File: src/rtl/tdoa_pkg.sv
// Shared types and constants for the TDOA lag producer: lag type, FSM states
// and the helper that packs three per-pair lags onto the 36-bit lag bus.
package tdoa_pkg;

    localparam int LAG_W     = 12;
    localparam int NUM_PAIRS = 3;
    localparam int LAGBUS_W  = 36;

    typedef logic signed [LAG_W-1:0] lag_t;

    typedef enum logic {
        ST_SCAN,
        ST_EMIT
    } state_e;

    function automatic logic [LAGBUS_W-1:0] pack_lags(lag_t r0, lag_t r1, lag_t r2);
        return {r2, r1, r0};
    endfunction

endpackage

File: src/rtl/argmax_tracker.sv
// Running signed arg-max over a stream of (val, idx) samples; start restarts
// the search. Outputs already include the sample presented this cycle.
module argmax_tracker
    import tdoa_pkg::*;
#(
    parameter int VAL_W = 32,
    parameter int IDX_W = 8
) (
    input  logic                    clk,
    input  logic                    reset,
    input  logic                    start,
    input  logic                    en,
    input  logic signed [VAL_W-1:0] val,
    input  logic        [IDX_W-1:0] idx,
    output logic        [IDX_W-1:0] best_idx,
    output logic signed [VAL_W-1:0] best_val
);

    logic        [IDX_W-1:0] best_idx_q, best_idx_d;
    logic signed [VAL_W-1:0] best_val_q, best_val_d;
    logic                    take;

    // Strict compare keeps the earliest index on ties.
    assign take = en && (start || (val > best_val_q));

    always_comb begin
        best_idx_d = best_idx_q;
        best_val_d = best_val_q;
        if (take) begin
            best_idx_d = idx;
            best_val_d = val;
        end
    end

    // Forwarded so the last sample of a pair can be folded in on its own accept.
    assign best_idx = best_idx_d;
    assign best_val = best_val_d;

    always_ff @(posedge clk) begin
        if (reset) begin
            best_idx_q <= '0;
            best_val_q <= '0;
        end else begin
            best_idx_q <= best_idx_d;
            best_val_q <= best_val_d;
        end
    end

endmodule

File: src/rtl/tdoa_lag_producer.sv
// Tracks the arg-max lag of three microphone pairs over a streamed frame and
// emits the packed lags with a one-cycle valid pulse when the frame completes.
module tdoa_lag_producer
    import tdoa_pkg::*;
#(
    parameter int CORR_W  = 32,
    parameter int LAG_W   = 12,
    parameter int MAX_LAG = 64
) (
    input  logic                     clk,
    input  logic                     reset,
    input  logic signed [CORR_W-1:0] corr_in,
    input  logic        [1:0]        corr_pair,
    input  logic                     corr_valid,
    output logic                     corr_ready,
    output logic [LAGBUS_W-1:0]      lags_out,
    output logic                     lags_out_valid,
    output logic                     frame_err
);

    localparam int N      = 2 * MAX_LAG + 1;
    localparam int IDX_W  = $clog2(N);
    localparam int DIFF_W = IDX_W + 2;

    if (3 * LAG_W != LAGBUS_W) begin : g_bad_lag_w
        $error("tdoa_lag_producer: 3*LAG_W must equal the lag bus width");
    end
    if (MAX_LAG >= (1 << (LAG_W - 1))) begin : g_bad_max_lag
        $error("tdoa_lag_producer: MAX_LAG does not fit in a signed LAG_W lag");
    end

    state_e               state_q, state_d;
    logic [1:0]           pair_q, pair_d;
    logic [IDX_W-1:0]     idx_q, idx_d;
    logic [LAGBUS_W-1:0]  lags_q, lags_d;
    logic                 valid_q, valid_d;
    logic                 err_q, err_d;
    logic                 store;

    logic                     accept;
    logic                     in_order;
    logic                     last_idx;
    logic                     trk_en;
    logic [IDX_W-1:0]         trk_best_idx;
    logic signed [CORR_W-1:0] unused_best_val;
    logic signed [DIFF_W-1:0] lag_wide;
    lag_t                     cur_lag;

    assign corr_ready = !reset && (state_q == ST_SCAN);
    assign accept     = corr_valid && corr_ready;
    assign in_order   = (corr_pair == pair_q);
    assign last_idx   = (idx_q == IDX_W'(N - 1));
    assign trk_en     = accept && in_order;

    argmax_tracker #(
        .VAL_W (CORR_W),
        .IDX_W (IDX_W)
    ) u_tracker (
        .clk      (clk),
        .reset    (reset),
        .start    (idx_q == '0),
        .en       (trk_en),
        .val      (corr_in),
        .idx      (idx_q),
        .best_idx (trk_best_idx),
        .best_val (unused_best_val)
    );

    assign lag_wide = $signed({2'b00, trk_best_idx}) - $signed(DIFF_W'(MAX_LAG));
    assign cur_lag  = lag_t'(lag_wide);

    // Pair 2's lag goes straight onto the bus, so only pairs 0 and 1 are read back.
    for (genvar gi = 0; gi < NUM_PAIRS; gi++) begin : g_res
        lag_t res_q;
        always_ff @(posedge clk) begin
            if (reset) begin
                res_q <= '0;
            end else if (store && (pair_q == 2'(gi))) begin
                res_q <= cur_lag;
            end
        end
    end

    always_comb begin
        state_d = state_q;
        pair_d  = pair_q;
        idx_d   = idx_q;
        lags_d  = lags_q;
        valid_d = 1'b0;
        err_d   = 1'b0;
        store   = 1'b0;
        case (state_q)
            ST_SCAN: begin
                if (accept) begin
                    if (!in_order) begin
                        err_d  = 1'b1;
                        pair_d = '0;
                        idx_d  = '0;
                    end else if (last_idx) begin
                        store = 1'b1;
                        idx_d = '0;
                        if (pair_q == 2'd2) begin
                            state_d = ST_EMIT;
                            pair_d  = '0;
                            lags_d  = pack_lags(g_res[0].res_q, g_res[1].res_q, cur_lag);
                            valid_d = 1'b1;
                        end else begin
                            pair_d = pair_q + 2'd1;
                        end
                    end else begin
                        idx_d = idx_q + IDX_W'(1);
                    end
                end
            end
            ST_EMIT: begin
                state_d = ST_SCAN;
            end
            default: begin
                state_d = ST_SCAN;
            end
        endcase
    end

    always_ff @(posedge clk) begin
        if (reset) begin
            state_q <= ST_SCAN;
            pair_q  <= '0;
            idx_q   <= '0;
            lags_q  <= '0;
            valid_q <= 1'b0;
            err_q   <= 1'b0;
        end else begin
            state_q <= state_d;
            pair_q  <= pair_d;
            idx_q   <= idx_d;
            lags_q  <= lags_d;
            valid_q <= valid_d;
            err_q   <= err_d;
        end
    end

    assign lags_out       = lags_q;
    assign lags_out_valid = valid_q;
    assign frame_err      = err_q;

endmodule

File: config.mk
export PLATFORM = asap7
export DESIGN_NAME = tdoa_lag_producer
export DESIGN_NICKNAME = d
export VERILOG_FILES = /design/src/rtl/tdoa_pkg.sv /design/src/rtl/argmax_tracker.sv /design/src/rtl/tdoa_lag_producer.sv
export SDC_FILE = /design/constraint.sdc
export NUM_CORES = 1
export LEC_CHECK = 0
export CAP_MARGIN = 20
export CORE_MARGIN = 2
export CORE_UTILIZATION = 64
export CORNER = BC
export CTS_CLUSTER_SIZE = 12
export DETAILED_ROUTE_END_ITERATION = 7
export DONT_BUFFER_PORTS = 1
export PLACE_DENSITY = 0.8
export SLEW_MARGIN = 20
export SYNTH_ARGS = -nofsm -noshare
export SYNTH_HDL_FRONTEND = slang
export SYNTH_HIERARCHICAL = 1
export SYNTH_MINIMUM_KEEP_SIZE = 0
export SYNTH_SLANG_ARGS = --single-unit
File: constraint.sdc
# times in ps, capacitances in fF
create_clock -name clk -period 770 [get_ports clk]
set_input_delay 0 -clock clk [delete_from_list [all_inputs] [get_ports clk]]
set_output_delay 0 -clock clk [all_outputs]
set_load 5 [all_outputs]
# Yosys cells after proc, flatten, opt, wreduce, memory -nomap -nowiden
# Index checks and enable logic that the tools add are counted.
# word_totals
ff_bits,104
elab_cells,52
output_inout_bits,39
# classes
n_eq_ne,5
reduce_logical,15
n_addsub,3
bitwise,2
order_cmp,1
n_mux,16
# op_table
operator,count
> comparator 32 bit,1
two-way mux 8 bit,3
two-way mux 1 bit,9
subtractor 8 x 7 -> 9 bit (second input constant),1
adder 8 x 1 -> 8 bit (second input constant),1
equality test 8 bit (second input constant),1
logical NOT 8 bit,1
logical AND 1 bit,6
two-way mux 2 bit,3
AND reduction 5 bit,1
AND reduction 3 bit,1
OR reduction 3 bit,1
adder 2 x 1 -> 2 bit (second input constant),1
equality test 2 x 1 -> 1 bit (second input constant),1
equality test 2 bit,1
equality test 2 bit (second input constant),1
logical NOT 2 bit,1
!= test 2 x 1 -> 1 bit (second input constant),1
NOT 1 bit,2
case mux 1 bit (2 select lines),1
AND reduction 2 bit,1
OR reduction 2 bit,1
logical NOT 1 bit,1
logical OR 1 bit,1

# Logic depth before layout (Yosys ltp)
# Gate-level depths: netlist of the first run.
# depth
depth_word,7
mapped_depth,15
mapped_depth_nobuf,13

# Hierarchy
# The synthesis of the first run kept the hierarchy.
# modules_own_cells
mod,instances,area_per_inst_um2,seq_area_each_um2,cells_per_inst
argmax_tracker,1,43.784,11.664,320
tdoa_lag_producer,1,41.772,16.621,332

# Worst setup path after synthesis of the first run
# Ideal clock, no wire load.
# synth_timing
path_kind,register to register
start,reg u_tracker.best_val_q[21]
end,reg g_res[1].res_q[7]
required_ps,754.9
t_arrival_ps,351.3
stages_incl_launch_ff,16
path_slack_ps,403.6
path_buffers,2
period_less_slack_ps,366.4
cell_sequence,DFFHQNx1 > XOR2x2 > AND5x1 > AND5x1 > AND3x1 > AO221x1 > OAI22x1 > AOI22x1 > OAI21x1 > BUFx6f > BUFx6f > AOI21x1 > XNOR2x2 > AND2x2 > AND4x1 > AO21x2
# synth_via
elab_chain_cells,5
# synth_lines
item,line,source
start: declaration,argmax_tracker.sv:20,"logic signed [VAL_W-1:0] best_val_q, best_val_d;"
start signal: assignment,argmax_tracker.sv:45,best_val_q <= best_val_d;
> comparator 32 bit,argmax_tracker.sv:24,assign take = en && (start || (val > best_val_q));
logical OR 1 bit,argmax_tracker.sv:24,
logical AND 1 bit,argmax_tracker.sv:24,
two-way mux 8 bit,argmax_tracker.sv:29,if (take) begin
via trk_best_idx[6],tdoa_lag_producer.sv:44,logic [IDX_W-1:0] trk_best_idx;
subtractor 8 x 7 -> 9 bit,tdoa_lag_producer.sv:69,"assign lag_wide = $signed({2'b00, trk_best_idx}) - $signed(DIFF_W'(MAX_LAG));"
end signal: assignment,tdoa_lag_producer.sv:79,res_q <= cur_lag;
end: declaration,tdoa_lag_producer.sv:74,lag_t res_q;
# The timed path passes the listed nets, and every way through them passes these cells.
# A chain may end at the register's enable or synchronous reset.

# Worst setup path in the final report of the first run
# layout_timing
start,reg u_tracker.best_val_q[14]
end,reg lags_q[25] (netlist: lags_out[25])
# layout_via
elab_chain_cells,5
# layout_lines
item,line,source
> comparator 32 bit,argmax_tracker.sv:24,
logical OR 1 bit,argmax_tracker.sv:24,
logical AND 1 bit,argmax_tracker.sv:24,
two-way mux 8 bit,argmax_tracker.sv:29,
subtractor 8 x 7 -> 9 bit,tdoa_lag_producer.sv:69,
via lag_wide[1],tdoa_lag_producer.sv:46,logic signed [DIFF_W-1:0] lag_wide;
end signal: assignment,tdoa_lag_producer.sv:136,lags_q <= lags_d;
end: declaration,tdoa_lag_producer.sv:35,"logic [LAGBUS_W-1:0] lags_q, lags_d;"
# The timed path passes the listed nets, and every way through them passes these cells.

==> reports/qor.yml, run 1 <==
die_x_um: 15.30
ant_nets: 0
drc_errors: 0
drive_gt1_share_pct: 44.08
start_kind: "register"
grt_use_total_pct: 8.951
grt_pass1_wl_mm: 2.763
cts.path.max_buffers: 2
max_freq_mhz: 1904
powerDensity_nw_per_um2: 4253
cp_data_arrival_time_ps: 569
drt_iter0_drc: 196
fin_skew_ps: 5.161
tns_ps: 0
fin_crit_ps: 525.1
core_sq_um: 124.3
cp-end-kind: "register"
worst_pin_slew_ps: 242.0
layout_commonest_cell: "BUFx2"
grt_pass1_vias: 5623
diodes: 0
critPathMaxFanout: 40
htree_levels: 3
wl_mm: 1.713
slew-limit-headroom_pct: 24.36
hold_viol: 0
hpwl_mm: 1.005
synth_nets: 656
avgRoutedWirePerCell_um: 2.120
cts_sinks: 97
synth_area_sq_um: 81.75
holdWs_ps: 2.513
leakagePower_nw: 58.08
clk_pin_slew_ps: 25
clockRootBuffer: "BUFx4"
port_buffers: 0
avgSynthCellArea_sq_um: 0.1321
numCtsBuffers: 9
synth_cells: 619
final_core_utilization_pct: 74.81
rsz0062_at_grt: "no"
n_fill_cell: 557
finalMaxSlewViolations: 0
start_util_pct: 65.75
maxCapViolations: 0
grt_max_degree: 95
clk_latency_ps: 52
post-cts-setup-buffers: 0
firstDrtPassIters: 4
holdCritPathClass: "input pin to register"
vias_per_cell: 7.536
nets: 758
area_growth_pct: 13.79
cts_tree: "built"
io_pins: 76
cp.required_ps: 813
status: "completed"
finalSetupViolCount: 0
ir_drop_uv: 2685
die-height_um: 15.30
route.vias.total: 6089
period_share_pct: 68.20
grt_overflow: 0
yosys_warnings: 33
gp_congestion: 0.5930
critPathKind: "register to register"
rows: 41
dieArea_sq_um: 234.1
final_cell_mix: "BUFx2 (144), DFFHQNx1 (97), INVx1 (81)"
final timing paths:
check,startpoint,endpoint,slack (ps),cells after the start
worst min register to register,u_tracker/best_idx_q[7]$_SDFF_PP0_,u_tracker/best_idx_q[7]$_SDFF_PP0_,43,1
worst max-delay path,u_tracker/best_val_q[14]$_SDFF_PP0_,lags_out[25]$_SDFFE_PP0P_,245,13
worst min-delay path,corr_valid,idx_q[7]$_SDFFE_PP0P_,3,5
worst max register to register,u_tracker/best_val_q[14]$_SDFF_PP0_,lags_out[25]$_SDFFE_PP0P_,245,13
where the power goes:
group / switching (mW) / leakage [nW] / internal, mW
Clock: 0.0735 / 2.00 / 0.0691
Combinational: 0.0271 / 40.1 / 0.0291
Sequential: 0.00368 / 16.0 / 0.193
Total: 0.104 / 58.1 / 0.291
critical path: stages (launching register included):
cell      delay [ps]
DFFHQNx1          52
XOR2x1            20
AND5x1            34
AND4x1            28
AO222x2           23
AO221x1           24
OAI22x1           12
AOI22x1           80
OAI21x1           97
BUFx3             58
AOI21x1           14
AND2x2            18
AND4x1            22
AO21x2            13
metal layers:
| layer | routed length, um | global-route usage [%] | vias up |
|---|---|---|---|
| M2 | 648 | 20.52 | 3227 |
| M4 | 178 | 2.364 | 68 |
| M5 | 83 | 3.376 | 2 |
| M1 | - | - | 2358 |
| M6 | 0 | 0.02615 | 2 |
| M3 | 799 | 17.33 | 432 |
| M7 | 4 | 0.1975 | - |
cell type report:
class / instances / area, sq um / area share, %
clock buffers: 12 / 1.866 / 2.006
inverters: 82 / 3.601 / 3.871
clock inverters: 4 / 0.8602 / 0.9248
flip-flops and latches: 97 / 28.29 / 30.41
well taps: 82 / 2.391 / 2.571
multi-input cells: 384 / 44.92 / 48.29
repair buffers: 147 / 11.10 / 11.93
stage by stage:
| stage | setup slack [ps] | area, sq um | total power, mW | cells |
|---|---|---|---|---|
| after floorplan | 412.5 | 81.75 | 0.2464 | 619 |
| after global placement | 264.9 | 79.37 | 0.2414 | 647 |
| after detailed placement | 256.8 | 79.37 | 0.2419 | 647 |
| after CTS | 258.8 | 92.12 | 0.3935 | 799 |
| after global routing | 232.7 | 93.02 | 0.4041 | 808 |
| final | 244.9 | 93.02 | 0.3956 | 808 |
repair_timing:
action,in CTS,in global routing
endpoints found under the setup margin,0,0
hold buffers,136,8
endpoints found under the hold margin,96,6
registers in the layout (all words and copies together), names as in the netlist:
| register | flops |
|---|---|
| u_tracker/best_val_q | 32 |
| lags_out | 27 |
| g_res.res_q | 18 |
| idx_q | 8 |
| u_tracker/best_idx_q | 8 |
| pair_q | 2 |
| frame_err | 1 |
| state_q | 1 |
Power figures use the tool's default switching activity.
==> inputs of run 2 (changes only) <==
--- a/config.mk
+++ b/config.mk
@@ -7,12 +7,12 @@
 export LEC_CHECK = 0
 export CAP_MARGIN = 20
 export CORE_MARGIN = 2
-export CORE_UTILIZATION = 64
+export CORE_UTILIZATION = 58
 export CORNER = BC
 export CTS_CLUSTER_SIZE = 12
 export DETAILED_ROUTE_END_ITERATION = 7
 export DONT_BUFFER_PORTS = 1
-export PLACE_DENSITY = 0.8
+export PLACE_DENSITY = 0.77
 export SLEW_MARGIN = 20
 export SYNTH_ARGS = -nofsm -noshare
 export SYNTH_HDL_FRONTEND = slang
==> constraint.sdc (replaced) <==
# times in ps, capacitances in fF
create_clock -name clk -period 480 [get_ports clk]
set_input_delay 0 -clock clk [delete_from_list [all_inputs] [get_ports clk]]
set_output_delay 0 -clock clk [all_outputs]
set_load 5 [all_outputs]
==> run 2 against run 1 <==
  * The run now ends with negative hold slack unresolved
  * First-iteration DRC count is 43% lower
  * Wire length fell by 3.0%
  * Core utilization down 7.3 points
  * Combinational power up 61%
  * Die area grew 7.6%
  * Global-route usage is 0.85 points lower
  * Count of clock-buffer cells in the layout shrank 2
  * Total power is 50% higher
  * Critical path depth is the same
  * Maximum frequency rose by 39%
==> reports/qor.yml, run 2 (synthesis results as in run 1) <==
status: "finished with violations"
violations: "negative hold slack"
hold_viol: 1  # +1
die-height_um: 15.87  # +3.7%
port_buffers: 0  # unchanged
rows: 43  # +4.9%
io_pins: 76  # unchanged
clk_latency_ps: 51  # about the same
hpwl_mm: 1.016  # +1.2%
area_growth_pct: 12.88
largest_reg_flops: 32  # unchanged
clk_pin_slew_ps: 24  # about the same
cp_cell_sequence: "XOR2x2 > AND5x1 > AND5x1 > AND3x1 > AO221x1 > OAI22x1 > AOI22x1 > OAI21x1 > AOI21x1 > XNOR2x2 > AND2x2 > AND4x1 > AO21x2"
path_delay_family: "compound AO/OA/AOI/OAI gates"
gp_congestion: 0.5525  # -6.8%
fin_crit_ps: 376.8  # -148.3 ps
route.vias.total: 5948  # -2.3%
dp.cells: 653  # +0.93%
drc_errors: 0  # unchanged
cp-end-kind: "register"
dieArea_sq_um: 251.9  # +7.6%
critPathSlowestCell: "DFFHQNx1"
grt_use_total_pct: 8.102  # -0.85 points
tns_ps: 0  # unchanged
n_fill_cell: 677  # +22%
final_cell_mix: "BUFx2 (138), DFFHQNx1 (97), INVx1 (81)"
clockRootBuffer: "BUFx4"
stdcell_count: 808  # unchanged
dpl_cell_area_sq_um: 79.67  # +0.37%
firstDrtPassIters: 4  # unchanged
ctsHoldBuffers: 135  # -0.74%
reg2reg_slack_ps: 103  # -142 ps
post-cts-setup-buffers: 0  # unchanged
powerDensity_nw_per_um2: 6411  # +51%
finalSetupViolCount: 0  # unchanged
crit_path_start: "u_tracker/best_val_q[21]$_SDFF_PP0_"
regMostFlops: "u_tracker/best_val_q"
crit_cells: 13  # unchanged
start_util_pct: 59.81  # -5.9 points
maxCapViolations: 0  # unchanged
cts_sinks: 97  # unchanged
die_x_um: 15.87  # +3.7%
grt_overflow: 0  # unchanged
hold_depth: 4  # -1
cts.path.max_buffers: 2  # unchanged
ir_drop_uv: 2451  # -8.7%
rr_endpoint: "lags_out[31]$_SDFFE_PP0P_"
drt_iter0_drc: 111  # -43%
cpPeakStageDelay_ps: 50  # -47 ps
postLayoutSetupSlackWorst_ps: 103.2  # -141.7 ps
holdWs_ps: -0.9013  # -3.414 ps
period_share_pct: 78.50  # +10 points
ant_nets: 0  # unchanged
cp.required_ps: 523  # -290 ps
leakagePower_nw: 56.84  # -2.1%
slew-limit-headroom_pct: 23.22  # -1.1 points
grt_pass1_vias: 5666  # +0.76%
grt_pass1_wl_mm: 2.693  # -2.5%
wl_mm: 1.662  # -3.0%
pre_cts_slack_ps: 94.19  # -162.6 ps
reg2regPathDepth: 13  # unchanged
worst_pin_slew_ps: 245.7  # +3.673 ps
critPathMaxFanout: 15  # -63%
nets: 754  # -0.53%
numCtsBuffers: 9  # unchanged
fin_area_sq_um: 92.28  # -0.80%
crit_path_frequent_cell: "AND5x1"
rsz0062_at_grt: "no"
holdCritPathClass: "input pin to register"
cts_tree: "built"
htree_levels: 3  # unchanged
cp-endpoint: "lags_out[31]$_SDFFE_PP0P_"
critPathKind: "register to register"
core_sq_um: 136.7  # +9.9%
final_core_utilization_pct: 67.52  # -7.3 points
diodes: 0  # unchanged
fin_skew_ps: 3.969  # -1.191 ps
drive_gt1_share_pct: 43.77  # -0.31 points
grt_max_degree: 94  # -1.1%
layout_commonest_cell: "BUFx2"
start_kind: "register"
vias_per_cell: 7.361  # -2.3%
max_freq_mhz: 2654  # +39%
cp_data_arrival_time_ps: 420  # -149 ps
finalMaxSlewViolations: 0  # unchanged
crit_buf_inv: 0  # -1
reg2reg_from: "u_tracker/best_val_q[21]$_SDFF_PP0_"
avgRoutedWirePerCell_um: 2.057  # -3.0%
run 2: worst min path at each step:
stage                                           to         start
2_1_floorplan  u_tracker/best_val_q[31]$_SDFF_PP0_   corr_in[31]
3_5_place_dp    u_tracker/best_val_q[1]$_SDFF_PP0_         reset
4_1_cts         u_tracker/best_val_q[5]$_SDFF_PP0_    corr_in[5]
5_1_grt                       frame_err$_SDFF_PP0_  corr_pair[0]
3_3_place_gp    u_tracker/best_val_q[0]$_SDFF_PP0_         reset
6_report        u_tracker/best_val_q[1]$_SDFF_PP0_         reset
run 2: routing by layer:
| layer | track usage (%) | wire length [um] | up-vias |
|---|---|---|---|
| M1 | - | - | 2349 |
| M2 | 18.17 | 629 | 3188 |
| M3 | 16.07 | 809 | 351 |
| M4 | 2.544 | 153 | 60 |
| M5 | 2.678 | 70 | 0 |
| M6 | 0 | 0 | 0 |
| M7 | 0 | 0 | - |
run 2: stage by stage:
step                hold WS, ps  total power, mW
finish                  -0.9013           0.5916
global route              1.223           0.6046
CTS                      -26.58           0.5902
detailed placement        4.727           0.3886
global placement          6.349           0.3879
floorplan                 14.03           0.3952
run 2: worst register-to-register path: stages, from the launching register on:
cell      delay (ps)
DFFHQNx1          50
XOR2x2            30
AND5x1            28
AND5x1            34
AND3x1            19
AO221x1           24
OAI22x1           12
AOI22x1           19
OAI21x1           42
AOI21x1           33
XNOR2x2           26
AND2x2            17
AND4x1            23
AO21x2            13
run 2: power breakdown:
group,leakage [nW],switching [mW],total (mW),internal [mW]
Sequential,16.0,0.00596,0.316,0.310
Combinational,39.5,0.0435,0.0904,0.0469
Clock,1.36,0.122,0.186,0.0631
run 2: final cells by class:
| type | count | area [sq um] | share of cell area (%) |
|---|---|---|---|
| multi-input cells | 384 | 44.92 | 48.68 |
| flip-flops and latches | 97 | 28.29 | 30.65 |
| repair buffers | 143 | 10.59 | 11.47 |
| inverters | 82 | 3.601 | 3.903 |
| well taps | 86 | 2.508 | 2.718 |
| clock inverters | 6 | 1.341 | 1.454 |
| clock buffers | 10 | 1.035 | 1.122 |
==> inputs of run 3 (changes only) <==
--- a/config.mk
+++ b/config.mk
@@ -5,6 +5,7 @@
 export SDC_FILE = /design/constraint.sdc
 export NUM_CORES = 1
 export LEC_CHECK = 0
+export ABC_AREA = 1
 export CAP_MARGIN = 20
 export CORE_MARGIN = 2
 export CORE_UTILIZATION = 58
==> constraint.sdc (replaced) <==
# times in ps, capacitances in fF
create_clock -name clk -period 303 [get_ports clk]
set_input_delay 0 -clock clk [delete_from_list [all_inputs] [get_ports clk]]
set_output_delay 0 -clock clk [all_outputs]
set_load 5 [all_outputs]
==> run 3 against run 2 <==
  * The flow now finishes without violations
  * Largest power group unchanged
  * Core utilization up 0.92 points
  * Critical path depth up 1
  * Register-to-register slack worse by 93 ps
  * Clock skew down 0.60 ps
  * Global-route usage down 0.54 points
  * Die area up 16%
  * First-iteration DRC count down 33%
==> reports/qor.yml, run 3 <==
finalMaxSlewViolations: 0  # unchanged
synth_cells: 813  # +31%
die-height_um: 17.11  # +7.8%
holdCritPathClass: "input pin to register"
grt_pass1_vias: 6405  # +13%
port_buffers: 0  # unchanged
reg2reg_from: "u_tracker/best_val_q[28]$_SDFF_PP0_"
ir_drop_uv: 3194  # +30%
powerDensity_nw_per_um2: 8476  # +32%
start_kind: "register"
status: "completed"
path_delay_family: "buffers and inverters"
regMostFlops: "u_tracker/best_val_q"
pre_cts_slack_ps: 12.97  # -81.22 ps
grt_pass1_wl_mm: 2.973  # +10%
maxCapViolations: 0  # unchanged
ant_nets: 0  # unchanged
hp-start: "corr_in[12]"
tns_ps: 0  # unchanged
core_sq_um: 165.1  # +21%
avgSynthCellArea_sq_um: 0.1226  # -7.1%
holdWs_ps: 3.452  # +4.353 ps
die_x_um: 17.11  # +7.8%
clk_pin_slew_ps: 21  # -3 ps
synth_nets: 850  # +30%
start_util_pct: 60.38  # +0.56 points
postLayoutSetupSlackWorst_ps: 10.40  # -92.79 ps
drive_gt1_share_pct: 32.33  # -11 points
wl_mm: 1.769  # +6.4%
crit_buf_inv: 3  # +3
hold_end: "u_tracker/best_val_q[12]$_SDFF_PP0_"
io_pins: 76  # unchanged
hpwl_mm: 1.189  # +17%
grt_use_total_pct: 7.567  # -0.54 points
critPathKind: "register to register"
rsz0062_at_grt: "no"
max_freq_mhz: 3418  # +29%
clk_latency_ps: 49  # -2 ps
htree_levels: 3  # unchanged
firstDrtPassIters: 4  # unchanged
drt_iter0_drc: 74  # -33%
reg2reg_slack_ps: 10  # -93 ps
hold_depth: 6  # +2
rr_endpoint: "u_tracker/best_val_q[8]$_SDFF_PP0_"
final_cell_mix: "BUFx2 (167), NAND2x1 (143), INVx1 (124)"
cts_sinks: 97  # unchanged
area_growth_pct: 13.35
cp_cell_sequence: "XNOR2x2 > NOR2x1 > NAND2x2 > INVx3 > NAND2x2 > NOR2x1 > OAI21x1 > AOI21x1 > OAI21x1 > AOI21x1 > BUFx4f > NAND2x2 > BUFx2 > AOI21x1"
avgRoutedWirePerCell_um: 1.675  # -19%
leakagePower_nw: 71.73  # +26%
dpl_cell_area_sq_um: 99.03  # +24%
largest_reg_flops: 32  # unchanged
cts_tree: "built"
numCtsBuffers: 9  # unchanged
worst_pin_slew_ps: 160.0  # -85.76 ps
layout_commonest_cell: "BUFx2"
nets: 996  # +32%
cp.required_ps: 341  # -183 ps
gp_congestion: 0.5424  # -1.8%
clockRootBuffer: "BUFx4"
yosys_warnings: 33  # unchanged
cp_data_arrival_time_ps: 330  # -90 ps
cp-end-kind: "register"
slew-limit-headroom_pct: 50.01  # +27 points
route.vias.total: 6549  # +10%
post-cts-setup-buffers: 0  # unchanged
vias_per_cell: 6.202  # -16%
hold_viol: 0  # -1
fin_skew_ps: 3.366  # -0.6029 ps
drc_errors: 0  # unchanged
synth_area_sq_um: 99.71  # +22%
diodes: 0  # unchanged
reg2regPathDepth: 14  # +1
fin_area_sq_um: 113.0  # +22%
grt_max_degree: 72  # -23%
period_share_pct: 96.57  # +18 points
grt_overflow: 0  # unchanged
critPathMaxFanout: 32  # +17
finalSetupViolCount: 0  # unchanged
fin_crit_ps: 292.6  # -84.21 ps
dieArea_sq_um: 292.8  # +16%
critPathSlowestCell: "DFFHQNx1"
rows: 47  # +9.3%
cpPeakStageDelay_ps: 51  # +2 ps
cts.path.max_buffers: 2  # unchanged
[run 3: cell types whose count changed in the layout (fill, tap and decap cells not counted), sizes merged, moves of 39 or more]
| cell | change |
|---|---|
| AOI211 | -39 |
| NOR2 | +39 |
| NAND2 | +163 |
| AO21 | -47 |
| OAI21 | +64 |
| AOI21 | +75 |
| INV | +46 |
| AND4 | -44 |
| OA211 | -46 |
[run 3: worst max-delay path by stage]
stage,from,endpoint,slack (ps),cells after the start
detailed placement,u_tracker/best_val_q[6]$_SDFF_PP0_,u_tracker/best_val_q[22]$_SDFF_PP0_,13,12
finish,u_tracker/best_val_q[28]$_SDFF_PP0_,u_tracker/best_val_q[8]$_SDFF_PP0_,10,14
floorplan,state_q$_SDFF_PP0_,lags_out[31]$_SDFFE_PP0P_,3,13
CTS,u_tracker/best_val_q[28]$_SDFF_PP0_,u_tracker/best_val_q[8]$_SDFF_PP0_,4,14
global placement,u_tracker/best_val_q[28]$_SDFF_PP0_,u_tracker/best_val_q[20]$_SDFF_PP0_,19,13
global route,u_tracker/best_val_q[18]$_SDFF_PP0_,u_tracker/best_val_q[8]$_SDFF_PP0_,0.5,15
[run 3: power breakdown]
| part | internal [mW] | leakage [nW] | switching [mW] |
|---|---|---|---|
| combinational | 0.0887 | 54.5 | 0.0948 |
| clock | 0.120 | 1.26 | 0.164 |
| sequential | 0.485 | 16.0 | 0.00574 |
| total | 0.694 | 71.7 | 0.264 |
[run 3: tightest hold or removal path: stages]
cell and delay (ps):
BUFx2 11, BUFx2 12, BUFx2 14, NAND2x2 8
AOI21x1 6, BUFx2 13
[run 3: layout make-up]
cell class,count,area (sq um)
Timing Repair Buffer,177,13.24
Clock inverter,1,0.1021
Sequential cell,97,28.29
Inverter,130,5.890
Tap cell,94,2.741
Fill cell,829,52.12
Multi-Input combinational cell,544,61.27
Clock buffer,13,1.502
[run 3: repair_timing]
action,CTS,global route
endpoints found under the setup margin,0,24
hold endpoints to repair,78,3
hold buffers,165,3
[run 3: metal layers]
layer / vias up / global-route usage, % / routed length, um / part of all wire [%]
M5: 0 / 2.179 / 59 / 3.3
M2: 3460 / 15.10 / 633 / 36
M1: 2776 / - / - / -
M4: 58 / 2.509 / 147 / 8.3
M6: 0 / 0 / 0 / 0
M3: 255 / 16.63 / 929 / 53
M7: - / 0 / 0 / 0
[run 3: stage by stage]
stage	util [%]	power, mW	std cells
floorplan	-	0.6412	813
global placement	59.96	0.6315	874
detailed placement	59.96	0.6328	874
CTS	68.28	0.9566	1053
global route	68.44	0.9823	1056
finish	68.44	0.9580	1056
